File: src/rtl/fpu_ret_pkg.sv
// Shared types and helpers for the FPU retire gather block.
package fpu_ret_pkg;

  localparam int NPORT         = 3;
  localparam int FPCSR_MASK_LO = 7;

  localparam int FL_INX = 0;
  localparam int FL_UNF = 1;
  localparam int FL_OVF = 2;
  localparam int FL_DZ  = 3;
  localparam int FL_INV = 4;
  localparam int FL_DEN = 5;
  localparam int FL_W   = FL_DEN + 1;

  typedef struct packed {
    logic [7:0]      tag;
    logic [FL_W-1:0] flags;
  } fpu_ret_t;

  // First requesting port at or after rr, wrapping modulo NPORT.
  function automatic logic [1:0] rr_pick(input logic [1:0] rr, input logic [NPORT-1:0] req);
    logic [1:0] pick;
    logic [2:0] s;
    logic       found;
    pick  = rr;
    found = 1'b0;
    for (int i = 0; i < NPORT; i++) begin
      s = {1'b0, rr} + 3'(i);
      if (s >= 3'(NPORT)) s = s - 3'(NPORT);
      if (!found && req[s[1:0]]) begin
        pick  = s[1:0];
        found = 1'b1;
      end
    end
    return pick;
  endfunction

  function automatic logic [1:0] next_port(input logic [1:0] p);
    return (p == 2'(NPORT - 1)) ? 2'd0 : p + 2'd1;
  endfunction

endpackage

File: src/rtl/fpu_ret_fifo.sv
// Per-port completion FIFO; head is read straight from storage so a word is visible the
// cycle after it is written. Pointers carry one extra wrap bit to tell full from empty.
module fpu_ret_fifo
  import fpu_ret_pkg::*;
#(
  parameter int DEPTH = 4,
  parameter int PTR_W = 2
) (
  input  logic           clk,
  input  logic           rst,
  input  logic           push,
  input  logic           pop,
  input  fpu_ret_t       din,
  output fpu_ret_t       dout,
  output logic           empty,
  output logic           full,
  output logic [PTR_W:0] count
);

  fpu_ret_t       mem_q [DEPTH];
  logic [PTR_W:0] wr_q, rd_q;
  logic           do_pop, do_push;

  assign empty   = (wr_q == rd_q);
  assign full    = (wr_q[PTR_W] != rd_q[PTR_W]) && (wr_q[PTR_W-1:0] == rd_q[PTR_W-1:0]);
  assign count   = wr_q - rd_q;
  assign do_pop  = pop & ~empty;
  // When full, the write lands in the slot being vacated by a same-cycle pop.
  assign do_push = push & (~full | do_pop);
  assign dout    = mem_q[rd_q[PTR_W-1:0]];

  always_ff @(posedge clk or posedge rst) begin
    if (rst) begin
      wr_q <= '0;
      rd_q <= '0;
    end else begin
      if (do_push) wr_q <= wr_q + 1'b1;
      if (do_pop)  rd_q <= rd_q + 1'b1;
    end
  end

  always_ff @(posedge clk) begin
    if (do_push) mem_q[wr_q[PTR_W-1:0]] <= din;
  end

endmodule

File: src/rtl/fpu_ret_gather.sv
// Gathers FPU completion words from three issue ports and retires them round-robin to the ROB,
// tracking sticky IEEE flags and trapping on unmasked ones. FPU_RET_BYPASS_EN adds a 0-cycle idle path.
module fpu_ret_gather
  import fpu_ret_pkg::*;
#(
  parameter int DEPTH = 4,
  parameter int PTR_W = 2
) (
  input  logic        clk,
  input  logic        rst,
  input  logic [31:0] fpcsr,
  input  logic [13:0] u1_ret,
  input  logic        u1_ret_en,
  input  logic [13:0] u3_ret,
  input  logic        u3_ret_en,
  input  logic [13:0] u5_ret,
  input  logic        u5_ret_en,
  output logic        rt_valid,
  input  logic        rt_ready,
  output logic [7:0]  rt_tag,
  output logic [5:0]  rt_flags,
  output logic [1:0]  rt_port,
  output logic [5:0]  sticky,
  input  logic        sticky_clr,
  output logic        trap_req,
  output logic        ovf_err
);

  fpu_ret_t         in_w [NPORT];
  fpu_ret_t         head [NPORT];
  logic [PTR_W:0]   cnt  [NPORT];
  logic [NPORT-1:0] in_en, push, pop, empty, full;

  assign in_w[0] = u1_ret;
  assign in_w[1] = u3_ret;
  assign in_w[2] = u5_ret;
  assign in_en   = {u5_ret_en, u3_ret_en, u1_ret_en};

  for (genvar g = 0; g < NPORT; g++) begin : g_fifo
    fpu_ret_fifo #(.DEPTH(DEPTH), .PTR_W(PTR_W)) u_fifo (
      .clk   (clk),
      .rst   (rst),
      .push  (push[g]),
      .pop   (pop[g]),
      .din   (in_w[g]),
      .dout  (head[g]),
      .empty (empty[g]),
      .full  (full[g]),
      .count (cnt[g])
    );
  end

  logic [1:0]      rr_q, rr_d, lock_port_q, lock_port_d;
  logic            lock_q, lock_d;
  logic [FL_W-1:0] sticky_q, sticky_d;
  logic            trap_q, trap_d, ovf_q, ovf_d;

  logic       any_ne, byp_act, valid, hs;
  logic [1:0] sel, byp_sel, cur_port;
  fpu_ret_t   cur_w;

  always_comb begin
    any_ne  = |(~empty);
    // A stalled presentation is pinned so a newly filled higher-priority port cannot preempt it.
    sel     = lock_q ? lock_port_q : rr_pick(rr_q, ~empty);
    byp_sel = rr_pick(rr_q, in_en);
    byp_act = 1'b0;
`ifdef FPU_RET_BYPASS_EN
    byp_act = ~any_ne & (|in_en);
`endif
    cur_port = byp_act ? byp_sel : sel;
    cur_w    = byp_act ? in_w[byp_sel] : head[sel];
    valid    = any_ne | byp_act;
    hs       = valid & rt_ready;

    pop = '0;
    if (hs && !byp_act) pop[sel] = 1'b1;

    push  = '0;
    ovf_d = ovf_q;
    for (int p = 0; p < NPORT; p++) begin
      push[p] = in_en[p] & (~full[p] | pop[p])
              & ~(byp_act & rt_ready & (byp_sel == 2'(p)));
      if (in_en[p] && (cnt[p] == (PTR_W+1)'(DEPTH)) && !pop[p]) ovf_d = 1'b1;
    end

    sticky_d = sticky_clr ? '0 : sticky_q;
    if (hs) sticky_d = sticky_d | cur_w.flags;
    trap_d = hs & (|(cur_w.flags & ~fpcsr[FPCSR_MASK_LO +: FL_W]));

    rr_d        = hs ? next_port(cur_port) : rr_q;
    lock_d      = valid & ~rt_ready;
    lock_port_d = cur_port;
  end

  always_ff @(posedge clk or posedge rst) begin
    if (rst) begin
      rr_q        <= '0;
      lock_q      <= 1'b0;
      lock_port_q <= '0;
      sticky_q    <= '0;
      trap_q      <= 1'b0;
      ovf_q       <= 1'b0;
    end else begin
      rr_q        <= rr_d;
      lock_q      <= lock_d;
      lock_port_q <= lock_port_d;
      sticky_q    <= sticky_d;
      trap_q      <= trap_d;
      ovf_q       <= ovf_d;
    end
  end

  assign rt_valid = valid;
  assign rt_tag   = valid ? cur_w.tag   : '0;
  assign rt_flags = valid ? cur_w.flags : '0;
  assign rt_port  = valid ? cur_port    : '0;
  assign sticky   = sticky_q;
  assign trap_req = trap_q;
  assign ovf_err  = ovf_q;

endmodule

File: config.mk
export PLATFORM = asap7
export DESIGN_NAME = fpu_ret_gather
export DESIGN_NICKNAME = d
export VERILOG_FILES = /design/src/rtl/fpu_ret_pkg.sv /design/src/rtl/fpu_ret_fifo.sv /design/src/rtl/fpu_ret_gather.sv
export SDC_FILE = /design/constraint.sdc
export NUM_CORES = 1
export LEC_CHECK = 0
export BUFFER_PORTS_ARGS = -buffer_cell BUFx3_ASAP7_75t_R
export CAP_MARGIN = 20
export CORE_UTILIZATION = 45
export CORNER = TC
export DETAILED_ROUTE_END_ITERATION = 8
export PLACE_DENSITY_LB_ADDON = 0.3
export SETUP_SLACK_MARGIN = 2.0
export SLEW_MARGIN = 10
export SYNTH_ARGS = -nofsm -noshare
export SYNTH_HDL_FRONTEND = slang
export SYNTH_SLANG_ARGS = --single-unit
File: constraint.sdc
# times in ps, capacitances in fF
create_clock -name clk -period 540 [get_ports clk]
set_clock_uncertainty 5 [all_clocks]
set_input_delay 81 -clock clk [delete_from_list [all_inputs] [get_ports clk]]
set_output_delay 81 -clock clk [all_outputs]
set_load 2 [all_outputs]
==> flow_metrics.py, run 1 <==
metrics = {
    "run_status": {
        "outcome": "finished, final reports clean",
    },
    "drt": {
        "wl_m2_um": 1248,
        "avgViaCountPerCell": 7.246,
        "drc": 0,
        "ant_nets": 0,
        "wl_per_cell_um": 2.127,
        "via_count": 9855,
        "first_iter_violations": 202,
        "drt_pre_antenna_iters": 6,
        "wl_um": 2893,
        "route.m3.wl_um": 1313,
        "route.m4.wl_um": 249,
    },
    "clock_tree": {
        "clock_latency_ps": 89,
        "clk_pin_slew_ps": 19,
        "cts_tree": "built",
        "numCtsBuffers": 17,
        "htree_levels": 4,
        "cts.path.max_buffers": 2,
        "clockRootBuffer": "BUFx4",
        "cts_sinks": 199,
    },
    "timing": {
        "drv_slew": 0,
        "final_hold_viol_count": 0,
        "fin_setup_tns_ps": 0,
        "fmax_ghz": 1.870,
        "relSlewSlack_pct": 41.76,
        "hold_ws_ps": 11.04,
        "setup_viol": 0,
        "max_slew.worst_pin.slew_ps": 186.4,
        "rsz0062_at_grt": "true",
        "min_period_ps": 534.9,
        "period_share_pct": 99.05,
    },
    "floorplanning": {
        "die_y_um": 20.04,
        "fp.dieW_um": 20.04,
        "start_util_pct": 45.68,
        "row_count": 66,
        "die_area_sq_um": 401.4,
        "core_area_sq_um": 320.4,
        "io_pins": 106,
    },
    "grt": {
        "grt_pass1_wl_um": 4499,
        "m2_usage_pct": 21.96,
        "grt-ovfl-total": 0,
        "track_usage_pct": 8.750,
        "m3_usage_pct": 16.19,
        "grtUsagem4_pct": 2.490,
        "first_global_vias": 8698,
        "grt_max_degree": 59,
        "busiest_layer": "M2",
    },
    "worst_setup_path": {
        "critPathLaunchType": "flop",
        "worst_ep_arrival_time_ps": 449,
        "critPathMaxStageDelay_ps": 66,
        "cp_cell_sequence": "XOR2x2 -> OR3x1 -> AO32x1 -> OAI21x1 -> BUFx6f -> BUFx6f -> OR3x1 -> AND3x2 -> AOI21x1 -> NOR2x1 -> BUFx3",
        "required_ps": 454,
        "path_delay_family": "simple AND/OR/NAND/NOR gates",
        "cp_max_fo": 12,
        "worstSetupEndpointType": "output pin",
        "cp_slowest_cell": "DFFASRHQNx1",
        "crit_type": "flop to output pin",
        "cp_num_buf_inv": 3,
    },
    "logic_synthesis": {
        "synth.avg_cell_area_sq_um": 0.1308,
        "synth_top_area_cell": "DFFHQNx1",
        "yosysSeqAreaShare_pct": 41.50,
        "ys_top_cells_by_area": "DFFHQNx1 33%, NAND2x1 11%, OA21x2 8.1%",
        "synth_warnings": 1,
        "synth_cell_types": 40,
        "synth_top_area_share_pct": 33.47,
        "syn_inst": 1119,
        "ys_ff_latch": 199,
        "synth_area_sq_um": 146.4,
    },
    "power_and_ir_drop": {
        "finalPower_mw": 2.834,
        "peakVddDrop_mv": 5.416,
        "leakage_nw": 126.5,
        "power_density_nw_per_um2": 17620,
    },
    "layout": {
        "syn_to_final_growth_pct": 9.851,
        "num_antenna_cells": 0,
        "nets": 1298,
        "utilization_pct": 50.18,
        "drive_gt1_share_pct": 34.93,
    },
    "place": {
        "hpwl_um": 1881,
        "port_buffers": 79,
        "gp_congestion": 0.5666,
    },
    "job": {
        "cap_violations": 0,
    },
    "worst_hold_path": {
        "min_path_type": "primary input to flop",
    },
}
state kept, by name, indices dropped and copies added, names as in the netlist:
signal / flops
lock_port_q: 2
sticky: 6
lock_q: 1
g_fifo.u_fifo.wr_q: 9
trap_req: 1
g_fifo.u_fifo.rd_q: 9
ovf_err: 1
rr_q: 2
g_fifo.u_fifo.mem_q: 168
stage by stage:
stage	instance area, sq um	worst slack (ps)	cells
final	160.8	5.124	1360
after global routing	160.8	-10.32	1360
after CTS	159.2	1.361	1345
after detailed placement	152.4	36.90	1299
after global placement	152.4	39.13	1299
after floorplan	147.7	95.26	1149
cell families (layout without fill, tap and decap cells):
family	after synthesis	after routing	synth area share (%)
other cells	1	31	0.02988
compound gates	339	339	25.86
simple gates	351	351	21.24
flops	199	199	41.50
buf+inv	207	286	8.965
xor+xnor	22	22	2.411
timing repair:
action | 4_1_cts | 5_1_grt
gates cloned | 1 | 0
hold buffers | 1 | 1
resized for setup | 9 | 8
pin swaps | 6 | 14
setup buffers | 14 | 14
endpoints found under the hold margin | 2 | 1
endpoints found under the setup margin | 14 | 14
routing by layer:
metal / share of wire [%] / vias up
M7: 0 / -
M6: 0 / 0
M5: 2.8 / 2
M4: 8.6 / 58
M3: 45 / 457
M2: 43 / 5445
M1: - / 3893
path summary, 6_finish.rpt:
check | end | cells past startpoint | slack, ps | start
worst max-delay path | rt_flags[4] | 11 | 5 | g_fifo[1].u_fifo.wr_q[1]$_DFFE_PP0P_
worst min-delay path | g_fifo[1].u_fifo.mem_q[2][7]$_DFFE_PP_ | 2 | 11 | u3_ret[7]
worst max register to register | g_fifo[0].u_fifo.wr_q[2]$_DFFE_PP0P_ | 9 | 62 | g_fifo[1].u_fifo.wr_q[1]$_DFFE_PP0P_
worst min register to register | sticky[1]$_DFF_PP0_ | 1 | 52 | sticky[1]$_DFF_PP0_
max in group asynchronous | g_fifo[0].u_fifo.wr_q[2]$_DFFE_PP0P_ | 3 | 472 | rst
min in group asynchronous | trap_req$_DFF_PP0_ | 3 | 16 | rst
report_power, final:
group / switching (mW) / internal (mW) / leakage, nW
clock network: 0.156 / 0.181 / 7.37
logic: 0.744 / 0.797 / 75.4
registers: 0.137 / 0.819 / 43.8
total: 1.04 / 1.80 / 126
cell type report:
| class | instances | area [sq um] |
|---|---|---|
| Clock buffer | 25 | 4.709 |
| Clock inverter | 5 | 0.4082 |
| Fill cell | 1640 | 159.7 |
| Inverter | 131 | 5.847 |
| Multi-Input combinational cell | 712 | 72.81 |
| Sequential cell | 199 | 60.74 |
| Tap cell | 132 | 3.849 |
| Tie cell | 31 | 1.356 |
| Timing Repair Buffer | 124 | 11.01 |
| Timing Repair inverter | 1 | 0.05832 |
synth_stat cells (all sizes together):
master     count
AND4           1
OR2           24
AO22           4
AO33           1
AOI221         1
OA31           2
NOR3           2
DFFHQN       168
AOI22          3
AO211          9
DFFASRHQN     31
BUF           76
TIEHI          1
AO221          2
AO21          83
OR3           27
AOI211         4
AO32          11
OAI21         24
AOI21          6
OA21         116
XNOR2         13
AO31           4
NAND3          2
NAND2        190
XOR2           9
INV          131
OA211         64
NOR2          13
AND3          70
OAI22          5
OR4            1
AND2          21
layout by cell type, fill, tap and decap left out, drive strengths merged, types with 24 or more instances in the layout:
cell / instances
OA211: 64
OR3: 27
INV: 137
AO21: 83
OR2: 24
DFFHQN: 168
OAI21: 24
BUF: 149
DFFASRHQN: 31
TIEHI: 31
AND3: 70
NAND2: 190
OA21: 116
Power figures use the tool's default switching activity.
==> run 2: changes to the inputs <==
Settings changed: GPL_ROUTABILITY_DRIVEN set to 0, TNS_END_PERCENT set to 10.
Clock period 540 ps to 560 ps, I/O delays scaled along.
==> run 2 against run 1 <==
  * Combinational power fell by 6%
  * Sequential cell count is the same
  * First-iteration DRC count grew 5.0%
  * Largest cell class unchanged
  * Largest power group unchanged
==> flow_metrics.py, run 2 (same netlist as run 1, synthesis figures left out) <==
metrics = {
    "layout": {
        "drive_gt1_share_pct": 34.02,
        "n_fill_cell": 1633,
        "final_common_cell": "NAND2x1",
        "nets": 1282,
        "instances_no_fill": 1346,
        "num_antenna_cells": 0,
        "layout_common_cells": "189 x NAND2x1, 168 x DFFHQNx1, 128 x INVx1",
        "largest_reg_flops": 168,
        "syn_to_final_growth_pct": 9.423,
    },
    "clock_tree": {
        "clk_pin_slew_ps": 20,
        "cts_sinks": 199,
        "cts.path.max_buffers": 2,
        "cts_tree": "built",
        "numCtsBuffers": 17,
        "htree_levels": 4,
        "clock_latency_ps": 87,
        "ctsHoldBuffers": 0,
        "clockRootBuffer": "BUFx4",
    },
    "worst_setup_path": {
        "critPathLaunchType": "flop",
        "critPathMaxStageDelay_ps": 70,
        "worstSetupEndpointType": "output pin",
        "crit_type": "flop to output pin",
        "cp_max_fo": 6,
        "worst_ep_arrival_time_ps": 455,
        "cp_common_cell": "OR3x1",
        "required_ps": 471,
        "cp_slowest_cell": "DFFASRHQNx1",
        "cp_cell_sequence": "XOR2x2 -> OR3x1 -> AO32x1 -> OAI21x1 -> BUFx6f -> INVx4 -> OR3x1 -> OA21x2 -> AO22x1 -> AND2x2 -> BUFx3",
    },
    "drt": {
        "wl_um": 2866,
        "wl_per_cell_um": 2.129,
        "first_iter_violations": 212,
        "drt_pre_antenna_iters": 4,
        "via_count": 9739,
        "ant_nets": 0,
        "drc": 0,
        "avgViaCountPerCell": 7.236,
    },
    "floorplanning": {
        "fp.dieW_um": 20.04,
        "die_y_um": 20.04,
        "core_area_sq_um": 320.4,
        "start_util_pct": 45.68,
        "die_area_sq_um": 401.4,
        "row_count": 66,
        "io_pins": 106,
    },
    "power_and_ir_drop": {
        "peakVddDrop_mv": 4.470,
        "leakage_nw": 126.0,
        "finalPower_mw": 2.736,
        "power_density_nw_per_um2": 17080,
    },
    "timing": {
        "min_period_ps": 544.2,
        "max_slew.worst_pin.slew_ps": 180.2,
        "fmax_ghz": 1.837,
        "setup_viol": 0,
        "drv_slew": 0,
        "fin_setup_tns_ps": 0,
        "period_share_pct": 97.19,
        "relSlewSlack_pct": 43.69,
        "final_hold_viol_count": 0,
        "rsz0062_at_grt": "true",
    },
    "grt": {
        "m2_usage_pct": 21.45,
        "busiest_layer": "M2",
        "m3_usage_pct": 16.61,
        "track_usage_pct": 8.689,
        "first_global_vias": 8705,
        "grtUsagem4_pct": 2.577,
        "grt_max_degree": 59,
        "grt_pass1_wl_um": 4486,
        "grt-ovfl-total": 0,
    },
    "place": {
        "port_buffers": 79,
        "hpwl_um": 1880,
        "dp.cells": 1296,
    },
    "worst_hold_path": {
        "min_path_type": "primary input to flop",
    },
    "job": {
        "cap_violations": 0,
    },
    "run_status": {
        "outcome": "finished, final reports clean",
    },
}
[run 2: changes by cell type in the layout (fill, tap and decap cells not counted), moves of 2 or more]
cell    change
INVx6       -2
INVx5       +3
BUFx24      +2
BUFx2       -3
BUFx3      -15
[run 2: worst paths after layout]
kind / from / endpoint / slack, ps / cells after the start
worst min register to register: sticky[4]$_DFF_PP0_ / sticky[4]$_DFF_PP0_ / 52 / 1
min in group asynchronous: rst / sticky[3]$_DFF_PP0_ / 21 / 3
max in group asynchronous: rst / g_fifo[1].u_fifo.wr_q[2]$_DFFE_PP0P_ / 490 / 3
worst max register to register: g_fifo[2].u_fifo.wr_q[2]$_DFFE_PP0P_ / g_fifo[2].u_fifo.mem_q[3][5]$_DFFE_PP_ / 42 / 8
worst max-delay path: g_fifo[1].u_fifo.wr_q[2]$_DFFE_PP0P_ / rt_flags[5] / 16 / 11
worst min-delay path: sticky_clr / sticky[1]$_DFF_PP0_ / 5 / 2
[run 2: where the power goes]
| part | leakage, nW | total [mW] | internal, mW | switching, mW |
|---|---|---|---|---|
| clock network | 9.06 | 0.370 | 0.214 | 0.156 |
| logic | 73.2 | 1.45 | 0.737 | 0.708 |
| registers | 43.8 | 0.921 | 0.789 | 0.132 |
| total | 126 | 2.74 | 1.74 | 0.996 |
[run 2: critical path: cells and delay by family (launching register included)]
kind,cells,cell delay (ps)
buffers and inverters,3,57
flip-flops,1,70
AO/OA/AOI/OAI,4,109
AND/OR/NAND/NOR,3,87
XOR/XNOR,1,40
[run 2: timing repair]
action	CTS	global route
pin swaps	3	5
resized for setup	5	4
setup buffers	9	7
endpoints found under the setup margin	14	14
gates cloned	2	0
[run 2: layer usage]
metal | vias up | wire [um]
M3 | 412 | 1334
M4 | 46 | 251
M2 | 5418 | 1219
M5 | 0 | 60
M1 | 3863 | -
M6 | 0 | 0
M7 | - | 0
[run 2: layout make-up]
type                       count  area [sq um]  share of cell area [%]
tie                           31         1.356                  0.8466
multi-input combinational    712         72.64                   45.35
sequential                   199         60.74                   37.92
clock buffer                  26         5.599                   3.496
tap                          132         3.849                   2.403
clock inverter                 6        0.5249                  0.3277
timing repair buffer         107         9.521                   5.944
inverter                     131         5.817                   3.632
timing repair inverter         2        0.1166                 0.07283
[run 2: stage by stage]
stage / instance area (sq um) / setup slack, ps / hold slack, ps / utilization, %
after floorplan: 147.7 / 112.3 / 50.15 / -
after global placement: 152.2 / 25.45 / 52.15 / 47.49
after detailed placement: 152.2 / 20.28 / 52.48 / 47.49
after CTS: 159.5 / 1.130 / 3.423 / 49.77
after global routing: 160.2 / -4.008 / 1.024 / 49.98
final: 160.2 / 15.76 / 5.398 / 49.98
==> run 3: changes to the inputs <==
Settings changed: CORE_UTILIZATION 45 to 55.
==> run 3 against run 2 <==
  * The run now ends with setup timing unresolved
  * Combinational power about the same
  * Sequential cell count is the same
  * Sequential share of layout area about the same
  * Core utilization increased by 11 points
  * Sequential power barely moved
  * Hold slack improved by 2.3 ps
  * Non-clock buffer count fell by 7
  * Cell area grew 0.10%
==> flow_metrics.py, run 3 (same netlist as run 1, synthesis figures left out) <==
metrics = {
    "layout": {
        "largest_reg_flops": 168,
        "drive_gt1_share_pct": 33.44,
        "syn_to_final_growth_pct": 9.533,
        "final_common_cell": "NAND2x1",
        "num_antenna_cells": 0,
        "n_fill_cell": 1329,
        "nets": 1273,
        "layout_common_cells": "189 x NAND2x1, 168 x DFFHQNx1, 129 x INVx1",
    },
    "drt": {
        "route.m3.wl_um": 1279,
        "route.m4.wl_um": 276,
        "ant_nets": 0,
        "via_count": 9777,
        "first_iter_violations": 275,
        "wl_per_cell_um": 2.060,
        "highest_layer": "M5",
        "wl_um": 2729,
        "wl_m2_um": 1112,
        "drt_pre_antenna_iters": 5,
        "drc": 0,
        "avgViaCountPerCell": 7.379,
    },
    "clock_tree": {
        "numCtsBuffers": 17,
        "cts_sinks": 199,
        "cts.path.max_buffers": 2,
        "cts_tree": "built",
        "clk_pin_slew_ps": 20,
        "clockRootBuffer": "BUFx4",
        "clock_latency_ps": 88,
        "htree_levels": 4,
    },
    "worst_setup_path": {
        "critPathLaunchType": "flop",
        "cp_max_fo": 16,
        "worstSetupEndpointType": "output pin",
        "cp_cell_sequence": "XOR2x2 -> OR3x1 -> AO32x1 -> OAI21x1 -> INVx4 -> OA211x2 -> AOI21x1 -> AOI22x1 -> NOR2x1 -> BUFx3",
        "worst_ep_arrival_time_ps": 474,
        "cp_slowest_cell": "DFFASRHQNx1",
        "critPathMaxStageDelay_ps": 74,
        "required_ps": 471,
        "crit_type": "flop to output pin",
    },
    "timing": {
        "setup_viol": 2,
        "period_share_pct": 100.5,
        "fin_setup_tns_ps": -3.556,
        "min_period_ps": 562.6,
        "max_slew.worst_pin.slew_ps": 186.0,
        "drv_slew": 0,
        "rsz0062_at_grt": "true",
        "relSlewSlack_pct": 41.87,
        "setup_slack_ps": -2.645,
        "fmax_ghz": 1.777,
        "final_hold_viol_count": 0,
    },
    "floorplanning": {
        "io_pins": 106,
        "row_count": 60,
        "die_y_um": 18.31,
        "core_area_sq_um": 263.3,
        "start_util_pct": 55.59,
        "die_area_sq_um": 335.4,
        "fp.dieW_um": 18.31,
    },
    "power_and_ir_drop": {
        "peakVddDrop_mv": 7.154,
        "power_density_nw_per_um2": 17020,
        "leakage_nw": 125.6,
    },
    "run_status": {
        "failed_checks": "setup timing",
        "outcome": "finished, violations left",
    },
    "grt": {
        "first_global_vias": 8636,
        "grt_pass1_wl_um": 4280,
        "track_usage_pct": 9.732,
        "grt-ovfl-total": 0,
        "grt_max_degree": 59,
    },
    "place": {
        "hpwl_um": 1822,
        "dp_slack_ps": 23.53,
        "port_buffers": 79,
    },
    "job": {
        "cap_violations": 0,
    },
    "worst_hold_path": {
        "min_path_type": "primary input to flop",
    },
}
## run 3: through the flow
step | instance area [sq um] | utilization (%) | std cells | power, mW | hold slack, ps
CTS | 160.2 | 60.82 | 1324 | 2.728 | 3.738
finish | 160.3 | 60.89 | 1325 | 2.729 | 7.652
floorplan | 147.7 | - | 1149 | 2.174 | 50.15
detailed placement | 152.0 | 57.72 | 1286 | 2.335 | 52.50
global placement | 152.0 | 57.72 | 1286 | 2.325 | 52.15
global route | 160.3 | 60.89 | 1325 | 2.821 | 2.533
## run 3: report_power, final
part	total [mW]	switching, mW	internal (mW)
Clock	0.389	0.168	0.221
Combinational	1.42	0.695	0.722
Sequential	0.923	0.134	0.789
## run 3: layout make-up
type / count / area, sq um / area share [%]
tie: 31 / 1.356 / 0.8458
tap: 120 / 3.499 / 2.183
multi-input combinational: 712 / 72.54 / 45.24
timing repair buffer: 100 / 8.821 / 5.502
sequential: 199 / 60.74 / 37.89
inverter: 131 / 5.803 / 3.619
clock buffer: 24 / 5.555 / 3.465
clock inverter: 8 / 2.012 / 1.255
## run 3: routing by layer
layer | GRT usage (%) | vias up
M1 | - | 3845
M2 | 24.85 | 5343
M3 | 18.57 | 530
M4 | 2.045 | 59
M5 | 2.338 | 0
M6 | 0 | 0
M7 | 0 | -
## run 3: final timing paths
path / from / endpoint / slack, ps / cells past startpoint
hold reg to reg: sticky[4]$_DFF_PP0_ / sticky[4]$_DFF_PP0_ / 52 / 1
setup / recovery: g_fifo[1].u_fifo.rd_q[2]$_DFFE_PP0P_ / rt_flags[2] / -3 / 10
hold / removal: sticky_clr / sticky[3]$_DFF_PP0_ / 8 / 2
min in group asynchronous: rst / sticky[5]$_DFF_PP0_ / 22 / 3
max in group asynchronous: rst / g_fifo[2].u_fifo.wr_q[1]$_DFFE_PP0P_ / 490 / 3
setup reg to reg: g_fifo[0].u_fifo.wr_q[0]$_DFFE_PP0P_ / g_fifo[2].u_fifo.mem_q[3][5]$_DFFE_PP_ / 31 / 8
## run 3: repair_timing
item	4_1_cts	5_1_grt
gates cloned	0	0
endpoints found under the setup margin	14	14
pin swaps	2	5
hold buffers	0	0
gates resized for setup	4	4
setup buffers	6	1
## run 3: critical path: cells and delay by family, from the launching register on
family | cells | cell delay (ps)
AO/OA/AOI/OAI | 5 | 164
flip-flops | 1 | 74
buffers and inverters | 2 | 51
AND/OR/NAND/NOR | 2 | 49
XOR/XNOR | 1 | 41
